===== config.mk =====
export PLATFORM = asap7
export DESIGN_NAME = path_heap_ctrl
export DESIGN_NICKNAME = d
export VERILOG_FILES = /design/src/rtl/path_heap_ctrl.sv
export SDC_FILE = /design/constraint.sdc
export NUM_CORES = 1
export LEC_CHECK = 0
export BUFFER_PORTS_ARGS = -buffer_cell BUFx2_ASAP7_75t_R
export CORE_MARGIN = 1
export CORE_UTILIZATION = 28
export CORNER = TC
export CTS_BUF_LIST = BUFx8_ASAP7_75t_R
export CTS_CLUSTER_SIZE = 12
export DETAILED_ROUTE_END_ITERATION = 8
export SETUP_SLACK_MARGIN = 2.0
export SLEW_MARGIN = 40
export SYNTH_ARGS = -nofsm -noshare
export SYNTH_HDL_FRONTEND = slang
export SYNTH_SLANG_ARGS = --single-unit

===== constraint.sdc =====
# times in ps, capacitances in fF
create_clock -name system1000 -period 970 [get_ports system1000]
set_input_delay 242.5 -clock system1000 [delete_from_list [all_inputs] [get_ports system1000]]
set_output_delay 242.5 -clock system1000 [all_outputs]
set_load 10 [all_outputs]

===== src/rtl/path_heap_ctrl.sv =====
// Control FSM for a binary-heap priority queue: accepts push/pop requests, drives the
// storage write/move ports and sequences an external sift-step datapath under a watchdog.
module path_heap_ctrl #(
  parameter int CAP       = 1000,
  parameter int MAX_STEPS = 10
) (
  input  logic        system1000,
  input  logic        system1000_rstn,
  input  logic        push_valid,
  input  logic [64:0] push_data,
  output logic        push_ready,
  input  logic        pop_valid,
  output logic        pop_ready,
  output logic        res_valid,
  output logic [64:0] res_data,
  input  logic        res_ready,
  output logic        dp_wr_en,
  output logic [15:0] dp_wr_idx,
  output logic [64:0] dp_wr_data,
  output logic        dp_mv_en,
  output logic [34:0] dp_hdr_o,
  output logic        dp_step,
  input  logic [34:0] dp_hdr_i,
  input  logic [64:0] dp_root_i,
  output logic [15:0] count,
  output logic        busy,
  output logic        err
);

  localparam logic [15:0] CAP_W   = 16'(CAP);
  localparam logic [15:0] STEPS_W = 16'(MAX_STEPS);
  localparam logic [1:0]  OP_PUSH = 2'b10;
  localparam logic [1:0]  OP_POP  = 2'b01;

  typedef enum logic [1:0] {IDLE, LOAD, SIFT, RESP} state_t;

  state_t      state, state_nxt;
  logic [34:0] hdr;
  logic [15:0] steps;
  logic [64:0] wr_data;
  logic        op_push;
  logic        last_push;
  logic        push_can, pop_can, push_acc, pop_acc;
  logic        step_last, sift_exit;

  assign push_can  = system1000_rstn && (state == IDLE) && (count < CAP_W);
  assign pop_can   = system1000_rstn && (state == IDLE) && (count != 16'd0) && !res_valid;
  assign push_acc  = push_valid && push_ready;
  assign pop_acc   = pop_valid && pop_ready;
  assign step_last = (steps + 16'd1) >= STEPS_W;
  assign sift_exit = dp_hdr_i[34] || step_last;

  assign dp_hdr_o   = hdr;
  assign busy       = (state != IDLE);
  assign dp_wr_idx  = dp_wr_en ? hdr[15:0] : 16'd0;
  assign dp_wr_data = dp_wr_en ? wr_data : 65'd0;

  always_ff @(posedge system1000) begin
    if (!system1000_rstn) state <= IDLE;
    else                  state <= state_nxt;
  end

  always_comb begin
    state_nxt  = state;
    push_ready = 1'b0;
    pop_ready  = 1'b0;
    dp_wr_en   = 1'b0;
    dp_mv_en   = 1'b0;
    dp_step    = 1'b0;
    case (state)
      IDLE: begin
        // On contention the op that was not served last goes first.
        push_ready = push_can && !(pop_can && pop_valid && push_valid && last_push);
        pop_ready  = pop_can && !(push_can && push_valid && pop_valid && !last_push);
        if ((push_valid && push_ready) || (pop_valid && pop_ready)) state_nxt = LOAD;
      end
      LOAD: begin
        dp_wr_en  = op_push;
        dp_mv_en  = !op_push;
        state_nxt = (!op_push && count == 16'd0) ? RESP : SIFT;
      end
      SIFT: begin
        dp_step = 1'b1;
        if (sift_exit) state_nxt = op_push ? IDLE : RESP;
      end
      RESP: begin
        if (res_ready) state_nxt = IDLE;
      end
      default: state_nxt = IDLE;
    endcase
  end

  // Count and header move together at accept so the header size always tracks count.
  always_ff @(posedge system1000) begin
    if (!system1000_rstn) begin
      count     <= 16'd0;
      hdr       <= 35'd0;
      steps     <= 16'd0;
      wr_data   <= 65'd0;
      op_push   <= 1'b0;
      last_push <= 1'b0;
      err       <= 1'b0;
      res_valid <= 1'b0;
      res_data  <= 65'd0;
    end else begin
      if (push_acc) begin
        wr_data   <= push_data;
        op_push   <= 1'b1;
        last_push <= 1'b1;
        count     <= count + 16'd1;
        hdr       <= {1'b0, OP_PUSH, count + 16'd1, count};
      end else if (pop_acc) begin
        res_data  <= dp_root_i;
        op_push   <= 1'b0;
        last_push <= 1'b0;
        count     <= count - 16'd1;
        hdr       <= {1'b0, OP_POP, count - 16'd1, 16'd0};
      end
      if (state == LOAD) steps <= 16'd0;
      if (state == SIFT) begin
        hdr   <= dp_hdr_i;
        steps <= steps + 16'd1;
        if (step_last && !dp_hdr_i[34]) err <= 1'b1;
      end
      if (state != RESP && state_nxt == RESP)     res_valid <= 1'b1;
      else if (state == RESP && res_ready)        res_valid <= 1'b0;
    end
  end

endmodule


==> results of run 1 <==
## flip-flops by register name, indices dropped and copies added (netlist names), 2 cells and up
signal,cells
count,16
wr_data,65
steps,16
state,2
res_data,65
dp_hdr_o,35
## cell usage after synthesis (4+ instances only)
cell type | n | area, um^2
AND2x2 | 46 | 4.02
AND3x1 | 35 | 3.06
AND4x1 | 8 | 0.816
AND5x1 | 4 | 0.467
AO21x1 | 87 | 7.61
AO221x1 | 4 | 0.583
AO22x1 | 21 | 2.76
AO32x1 | 20 | 2.33
AOI21x1 | 7 | 0.816
BUFx2 | 82 | 5.98
BUFx3 | 15 | 1.31
DFFHQNx1 | 202 | 58.9
INVx1 | 138 | 6.04
NAND2x1 | 77 | 6.74
NOR2x1 | 95 | 8.31
OA211x2 | 145 | 16.9
OA21x2 | 54 | 5.51
OAI21x1 | 10 | 1.17
OR2x2 | 13 | 1.14
OR3x1 | 16 | 1.40
OR4x1 | 13 | 1.33
XNOR2x2 | 20 | 3.21
## power groups by stage
stage,clock network (mW),registers [mW],logic [mW]
after floorplan,0,0.465,0.748
after global placement,0,0.484,0.854
after detailed placement,0,0.485,0.881
after CTS,0.213,0.476,0.885
after global routing,0.222,0.480,0.918
final,0.208,0.476,0.884
## cells by family after synthesis
| family | count (synthesis) | share of synthesized area |
|---|---|---|
| DFF | 202 | 0.404 |
| AOI/OAI and AO/OA | 357 | 0.269 |
| xor gates and xnor gates | 25 | 0.0278 |
| buffers and inverters | 242 | 0.0974 |
| and+or+nand+nor | 322 | 0.201 |
## per-layer routing
layer  up-vias  track usage  routed length (um)
M7           -            0                   0
M6           6            0                   0
M5           6       0.0352                 323
M4         268       0.0337                 504
M3         789        0.140                1770
M2        6410        0.182                1650
M1        4578            -                   -
## worst max-delay path by stage
stage / start / slack [ps] / endpoint
5_1_grt: system1000_rstn / 245 / push_ready
6_report: system1000_rstn / 250 / push_ready
2_1_floorplan: system1000_rstn / 320 / pop_ready
4_1_cts: system1000_rstn / 252 / push_ready
3_3_place_gp: system1000_rstn / 253 / push_ready
3_5_place_dp: system1000_rstn / 252 / push_ready
## per-stage QoR
step	utilization	worst slack (ps)	cell area, um^2
2_1_floorplan	-	320	146
3_3_place_gp	0.331	253	171
3_5_place_dp	0.338	252	174
4_1_cts	0.350	252	181
5_1_grt	0.351	245	181
6_report	0.351	250	181
## area by class of cell
cell class / instances / area [um^2] / share of cell area
multi-input cells: 704 / 72.6 / 0.400
flip-flops and latches: 202 / 58.9 / 0.325
repair buffers: 402 / 32.4 / 0.179
inverters: 138 / 6.04 / 0.0333
clock buffers: 32 / 5.60 / 0.0309
well taps: 168 / 4.90 / 0.0270
clock inverters: 14 / 0.744 / 0.00410
==> run summary, run 1 <==
Register-to-Register Path Depth = 10
Pleak = 178 nW
CP max stage delay = 53 ps
first-pass GRT wire length = 6200 um
Net Count, Synth = 1318
Via density = 7.26
die area = 615 um^2
vias in the first global route = 10894
Initial Utilization = 0.282
Routed Wire Length = 4250 um
fraction of layout cells with a size suffix above 1 = 0.491
hold_sp = err
drt drc = 0
WP depth = 6
Hold Crit Endpoint = err
Detail Route Antenna Nets = 0
Layout Nets = 1645
drt pass-1 iters = 4
CTS resizes = 0
register bit total from synthesis = 202
Total Routing Usage GR = 0.0791
CP max stage cell = AO21x1
post-route total power = 1.57 mW
Hold Crit Depth = 1
P_sw = 0.680 mW
RR Endpoint = wr_data[60]
sw frac = 0.434
commonest non-fill, non-tap cell in the layout = BUFx2
setup tns final = 0 ps
Die H = 24.8 um
Logic pwr share = 0.564
register share of total power = 0.303
slew margin rel. = 0.481
Syn Std Cell Area = 146 um^2
Final Non-Filler Cells = 1660
max-slew violations = 0
hold_buf cts = 0
R2R Setup Slk = 408 ps
wire length per cell = 2.56 um
Yosys cell types = 44
CP startpoint kind = input port
gpl congestion = 0.573
root buffer cell = BUFx8
Peak supply drop = 2.12 mV
largest net degree at the start of global routing = 103
Hold Fails Final Rpt = 0
unrepaired setup endpoints after global routing = false
Clock transition at path regs = 14 ps
kind of critical path = in2out
filler cell count in the final layout = 2474
Reg2Reg Launch Point = state[0]
most frequent cells in the layout = BUFx2, DFFHQNx1, INVx1
worst path arrival time = 478 ps
CP Buf/Inv Count = 2
CTS tree = built
buffers added on ports = 374
# Max-Cap Violations = 0
FMAX = 1.39 GHz
Hold Crit Class = reg2reg
CP Data Required Time = 728 ps
Synth async-reset ratio = 0
Num CTS Buffers = 27
total internal power = 0.888 mW
final period utilization = 0.742
clock skew = 5.46 ps
Top FF cell, synth = DFFHQNx1
crit path cell chain = BUFx4 -> NAND3x1 -> OR4x1 -> AO21x1 -> OA21x2 -> BUFx2
synthesis-to-finish area growth = 24.4%
die width = 24.8 um
pwr/cell area = 8650 nW/um^2
later-pin clock latency in the skew report = 84 ps
YS warnings = 1
clk sinks = 202
Mapped Cells = 1148
Crit. End Element = output pin
Mapped Avg Cell Area = 0.127 um^2
n_diodes = 0
final setup fails = 0
Crit Path Max Fanout = 12
total gr overflow = 0
row count = 84
IO Pins = 375
Placed Cells = 1612
Tmin final = 720 ps
Clk pwr share = 0.133
overall via count from detail_route = 12057
worst-margin pin slew = 166 ps
clk buf depth = 3
Setup Buffers After CTS = 0
area of the core = 516 um^2
H-Tree Depth = 1
register area share after synthesis = 0.404
HPWL after DPL = 3090 um
Fin Hold WS = 54.8 ps
delay-heaviest family, CP = compound AO/OA/AOI/OAI gates
Initial DRC Count = 284
status = completed
(Power assumes the default switching activity.)
==> inputs of run 2 (changes only) <==
==> constraint.sdc (replaced) <==
# times in ps, capacitances in fF
create_clock -name system1000 -period 660 [get_ports system1000]
set_input_delay 165 -clock system1000 [delete_from_list [all_inputs] [get_ports system1000]]
set_output_delay 165 -clock system1000 [all_outputs]
set_load 10 [all_outputs]
==> run 2 against run 1 <==
Against the previous run:
- power grew 47%
- setup slack lost 160 ps
- routed wire length down 0.52%
==> run summary, run 2 (synthesis gave the netlist of run 1 again) <==
Final Non-Filler Cells = 1656 (was 1660)
sw frac = 0.433 (was 0.434)
pwr/cell area = 12700 nW/um^2 (was 8650 nW/um^2)
# Max-Cap Violations = 0 (unchanged)
Routed Wire Length = 4220 um (was 4250 um)
IO Pins = 375 (unchanged)
most frequent cells in the layout = BUFx2, DFFHQNx1, OA211x2 (was BUFx2, DFFHQNx1, INVx1)
drt pass-1 iters = 3 (was 4)
FMAX = 1.74 GHz
Logic pwr share = 0.561 (was 0.564)
buffers added on ports = 374 (unchanged)
Hold Fails Final Rpt = 0 (unchanged)
die area = 615 um^2 (unchanged)
Initial DRC Count = 189 (was 284)
later-pin clock latency in the skew report = 85 ps (was 84 ps)
Via density = 7.18 (was 7.26)
HPWL after DPL = 2990 um (was 3090 um)
register share of total power = 0.302 (was 0.303)
Register-to-Register Path Depth = 8 (was 10)
Initial Utilization = 0.282 (unchanged)
CP Data Required Time = 495 ps (was 728 ps)
commonest non-fill, non-tap cell in the layout = BUFx2 (unchanged)
total gr overflow = 0 (unchanged)
overall via count from detail_route = 11896 (was 12057)
CTS resizes = 0 (unchanged)
final period utilization = 0.869
synthesis-to-finish area growth = 24.0% (was 24.4%)
crit path cell chain = AND5x2 -> AND3x2 -> AO21x1 -> OA21x2 -> BUFx2 (was BUFx4 -> NAND3x1 -> OR4x1 -> AO21x1 -> OA21x2 -> BUFx2)
filler cell count in the final layout = 2442 (was 2474)
worst-margin pin slew = 164 ps (was 166 ps)
Die H = 24.8 um (unchanged)
slew margin rel. = 0.488 (was 0.481)
total internal power = 1.30 mW (was 0.888 mW)
Hold Crit Depth = 1 (unchanged)
root buffer cell = BUFx8 (unchanged)
Placed Cells = 1605 (was 1612)
H-Tree Depth = 1 (unchanged)
Setup Buffers After CTS = 0 (unchanged)
clk sinks = 202 (unchanged)
Crit Path Max Fanout = 12 (unchanged)
P_sw = 0.994 mW (was 0.680 mW)
Total Routing Usage GR = 0.0788 (was 0.0791)
Tmin final = 574 ps
CP max stage delay = 89 ps (was 53 ps)
clk buf depth = 3 (unchanged)
row count = 84 (unchanged)
final setup fails = 0 (unchanged)
Pleak = 176 nW (was 178 nW)
worst path arrival time = 409 ps (was 478 ps)
Num CTS Buffers = 27 (unchanged)
n_diodes = 0 (unchanged)
drt drc = 0 (unchanged)
largest net degree at the start of global routing = 202 (was 103)
Crit. End Element = output pin (unchanged)
max-slew violations = 0 (unchanged)
first-pass GRT wire length = 6180 um (was 6200 um)
Detail Route Antenna Nets = 0 (unchanged)
die width = 24.8 um (unchanged)
kind of critical path = reg2out (was in2out)
Peak supply drop = 2.91 mV (was 2.12 mV)
wire length per cell = 2.55 um (was 2.56 um)
fin util = 0.350 (was 0.351)
Layout Nets = 1642 (was 1645)
status = completed (unchanged)
Hold Crit Class = reg2reg (unchanged)
setup tns final = 0 ps (unchanged)
hold_buf cts = 0 (unchanged)
fraction of layout cells with a size suffix above 1 = 0.492 (was 0.491)
Clock transition at path regs = 15 ps (was 14 ps)
Clk pwr share = 0.137 (was 0.133)
CTS tree = built (unchanged)
gpl congestion = 0.580 (was 0.573)
area of the core = 516 um^2 (unchanged)
CP startpoint kind = flip-flop (was input port)
clock skew = 6.53 ps (was 5.46 ps)
unrepaired setup endpoints after global routing = false (unchanged)
CP max stage cell = DFFHQNx1 (was AO21x1)
vias in the first global route = 10875 (was 10894)
run 2: final timing paths:
kind / start / to / slack (ps)
max: count[0] / push_ready / 86
min: err / err / 54
max reg2reg: state[1] / wr_data[43] / 193
min reg2reg: err / err / 54
run 2: worst max-delay path, delay by kind of cell (launching register included):
kind / cells / cell delay [ps]
AOI/OAI and AO/OA: 2 / 93
buffers and inverters: 1 / 38
DFF: 1 / 89
and+or+nand+nor: 2 / 99
run 2: metal layers:
metal	share of wire	vias up	wire length, um	global-route usage
M3	0.44	795	1840	0.146
M4	0.12	250	490	0.0318
M1	-	4572	-	-
M6	0	2	0	0
M7	0	-	0	0
M2	0.38	6275	1620	0.179
M5	0.065	2	274	0.0305
run 2: cell type report:
cell class / instances / area [um^2] / share of cell area
multi-input combinational: 704 / 72.6 / 0.402
sequential: 202 / 58.9 / 0.326
timing repair buffer: 399 / 31.6 / 0.175
inverter: 138 / 6.04 / 0.0334
clock buffer: 34 / 5.95 / 0.0329
tap: 168 / 4.90 / 0.0271
clock inverter: 11 / 0.642 / 0.00355
run 2: power by group through the flow:
| stage | registers [mW] | logic (mW) | clock network, mW |
|---|---|---|---|
| floorplan | 0.684 | 1.10 | 0 |
| global placement | 0.707 | 1.26 | 0 |
| detailed placement | 0.706 | 1.27 | 0 |
| CTS | 0.694 | 1.27 | 0.322 |
| global route | 0.701 | 1.34 | 0.336 |
| finish | 0.694 | 1.29 | 0.316 |
run 2: stage by stage:
step / hold WS [ps] / setup slack, ps / power (mW) / cell area (um^2)
floorplan: 51.7 / 165 / 1.78 / 146
global placement: 53.8 / 109 / 1.97 / 172
detailed placement: 54.0 / 108 / 1.97 / 172
CTS: 54.8 / 79.8 / 2.29 / 178
global route: 57.5 / 68.5 / 2.38 / 181
finish: 54.0 / 86.2 / 2.30 / 181
==> inputs of run 3 (changes only) <==
--- a/config.mk
+++ b/config.mk
@@ -7,7 +7,7 @@
 export LEC_CHECK = 0
 export BUFFER_PORTS_ARGS = -buffer_cell BUFx2_ASAP7_75t_R
 export CORE_MARGIN = 1
-export CORE_UTILIZATION = 28
+export CORE_UTILIZATION = 25
 export CORNER = TC
 export CTS_BUF_LIST = BUFx8_ASAP7_75t_R
 export CTS_CLUSTER_SIZE = 12
==> run 3 against run 2 <==
Against the previous run:
- utilization fell by 3.8 points
- critical endpoint is now pop_ready
- cell count increased by 0.97%
- critical path depth is the same
- power decreased by 0.48%
- non-clock buffer count grew 5
- largest power group unchanged
==> run summary, run 3 (synthesis gave the netlist of run 1 again) <==
P_sw = 0.993 mW (was 0.994 mW)
# Max-Cap Violations = 0 (unchanged)
Hold Crit Class = reg2reg (unchanged)
sw frac = 0.434 (was 0.433)
Via density = 7.11 (was 7.18)
Crit. End Element = output pin (unchanged)
overall via count from detail_route = 11894 (was 11896)
clk buf depth = 3 (unchanged)
worst-margin pin slew = 153 ps (was 164 ps)
Final Non-Filler Cells = 1672 (was 1656)
Hold Fails Final Rpt = 0 (unchanged)
clk sinks = 202 (unchanged)
Placed Cells = 1622 (was 1605)
vias in the first global route = 10907 (was 10875)
Peak supply drop = 2.78 mV (was 2.91 mV)
row count = 89 (was 84)
Logic pwr share = 0.564 (was 0.561)
multi-input logic area = 72.6 um^2 (unchanged)
CP max stage delay = 73 ps (was 89 ps)
post-place setup slack = 111 ps (was 108 ps)
final period utilization = 0.849 (was 0.869)
Fin Hold WS = 54.9 ps (was 54.0 ps)
clock skew = 4.70 ps (was 6.53 ps)
drt drc = 0 (unchanged)
IO Pins = 375 (unchanged)
total gr overflow = 0 (unchanged)
Die H = 26.1 um (was 24.8 um)
synthesis-to-finish area growth = 24.3% (was 24.0%)
largest net degree at the start of global routing = 71 (was 202)
total internal power = 1.29 mW (was 1.30 mW)
Initial DRC Count = 325 (was 189)
register area = 58.9 um^2 (unchanged)
root buffer cell = BUFx8 (unchanged)
post-route total power = 2.29 mW (was 2.30 mW)
Layout Nets = 1647 (was 1642)
FMAX = 1.79 GHz (was 1.74 GHz)
buffers added on ports = 374 (unchanged)
HPWL after DPL = 3140 um (was 2990 um)
H-Tree Depth = 1 (unchanged)
Crit Path Max Fanout = 49 (was 12)
fraction of layout cells with a size suffix above 1 = 0.491 (was 0.492)
filler cell count in the final layout = 2605 (was 2442)
n_diodes = 0 (unchanged)
max-slew violations = 0 (unchanged)
die width = 26.1 um (was 24.8 um)
Pleak = 177 nW (was 176 nW)
CTS resizes = 0 (unchanged)
wire length per cell = 2.54 um (was 2.55 um)
final setup fails = 0 (unchanged)
Clock transition at path regs = 15 ps (about the same)
CP Data Required Time = 495 ps (about the same)
register share of total power = 0.303 (was 0.302)
crit path cell chain = BUFx3 -> NAND3x1 -> OR5x1 -> OA21x2 -> BUFx2 (was AND5x2 -> AND3x2 -> AO21x1 -> OA21x2 -> BUFx2)
Final WS setup = 100 ps (was 86.2 ps)
pwr/cell area = 12600 nW/um^2 (was 12700 nW/um^2)
hold_buf cts = 0 (unchanged)
first-pass GRT wire length = 6170 um (was 6180 um)
commonest non-fill, non-tap cell in the layout = BUFx2 (unchanged)
status = completed (unchanged)
CTS tree = built (unchanged)
unrepaired setup endpoints after global routing = false (unchanged)
Clk pwr share = 0.133 (was 0.137)
worst path arrival time = 395 ps (was 409 ps)
CP max stage cell = OR5x1 (was DFFHQNx1)
setup tns final = 0 ps (unchanged)
area of the core = 579 um^2 (was 516 um^2)
delay-heaviest family, CP = simple AND/OR/NAND/NOR gates (unchanged)
later-pin clock latency in the skew report = 83 ps (was 85 ps)
CP startpoint kind = flip-flop (unchanged)
kind of critical path = reg2out (unchanged)
drt pass-1 iters = 4 (was 3)
die area = 683 um^2 (was 615 um^2)
CP Buf/Inv Count = 2 (was 1)
gpl congestion = 0.560 (was 0.580)
Num CTS Buffers = 27 (unchanged)
Routed Wire Length = 4240 um (was 4220 um)
Setup Buffers After CTS = 0 (unchanged)
slew margin rel. = 0.520 (was 0.488)
Tmin final = 560 ps (was 574 ps)
Initial Utilization = 0.252 (was 0.282)
most frequent cells in the layout = BUFx2, DFFHQNx1, INVx1 (was BUFx2, DFFHQNx1, OA211x2)
Total Routing Usage GR = 0.0711 (was 0.0788)
Detail Route Antenna Nets = 0 (unchanged)
==> run 3: cell count changes in the layout (fill, tap and decap cells not counted), moves of 2 or more <==
cell    previous run  this run
BUFx3             13        16
BUFx6f             4         6
BUFx8             34        32
INVx1            143       147
==> run 3: path summary, 6_finish.rpt <==
kind / end / cells past startpoint / slack (ps) / startpoint
setup / recovery: pop_ready / 5 / 100 / state[0]
hold / removal: err / 1 / 55 / err
setup reg to reg: wr_data[17] / 9 / 179 / state[0]
hold reg to reg: err / 1 / 55 / err
==> run 3: layer usage <==
layer,routed length [um],track usage,share of wire
M4,591,0.0357,0.14
M6,0,0,0
M7,0,0,0
M5,276,0.0253,0.065
M2,1550,0.158,0.37
M3,1820,0.131,0.43
==> run 3: layout make-up <==
class,count,area share
inverter,138,0.0334
clock buffer,32,0.0309
tap,178,0.0287
timing repair buffer,404,0.176
multi-input combinational,704,0.401
clock inverter,14,0.00411
sequential,202,0.326
==> run 3: through the flow <==
step	util	cell area, um^2
after floorplan	-	146
after global placement	0.298	172
after detailed placement	0.300	173
after CTS	0.311	180
after global routing	0.313	181
final	0.313	181
==> run 3: worst reg2reg max path, stage delays in order, from the launching register on <==
cell and delay, ps:
DFFHQNx2 58, BUFx3 68, NAND3x1 37, OR4x1 50, AO21x1 29, BUFx3 28, NAND2x1 72, BUFx3 73
NAND2x1 20, OA211x2 38
==> run 3: power by group through the flow <==
stage                     logic (mW)  clock network [mW]  registers (mW)
after CTS                       1.28               0.312           0.692
after detailed placement        1.27                   0           0.705
final                           1.29               0.304           0.692
after global routing            1.34               0.325           0.699
after floorplan                 1.10                   0           0.684
after global placement          1.26                   0           0.705
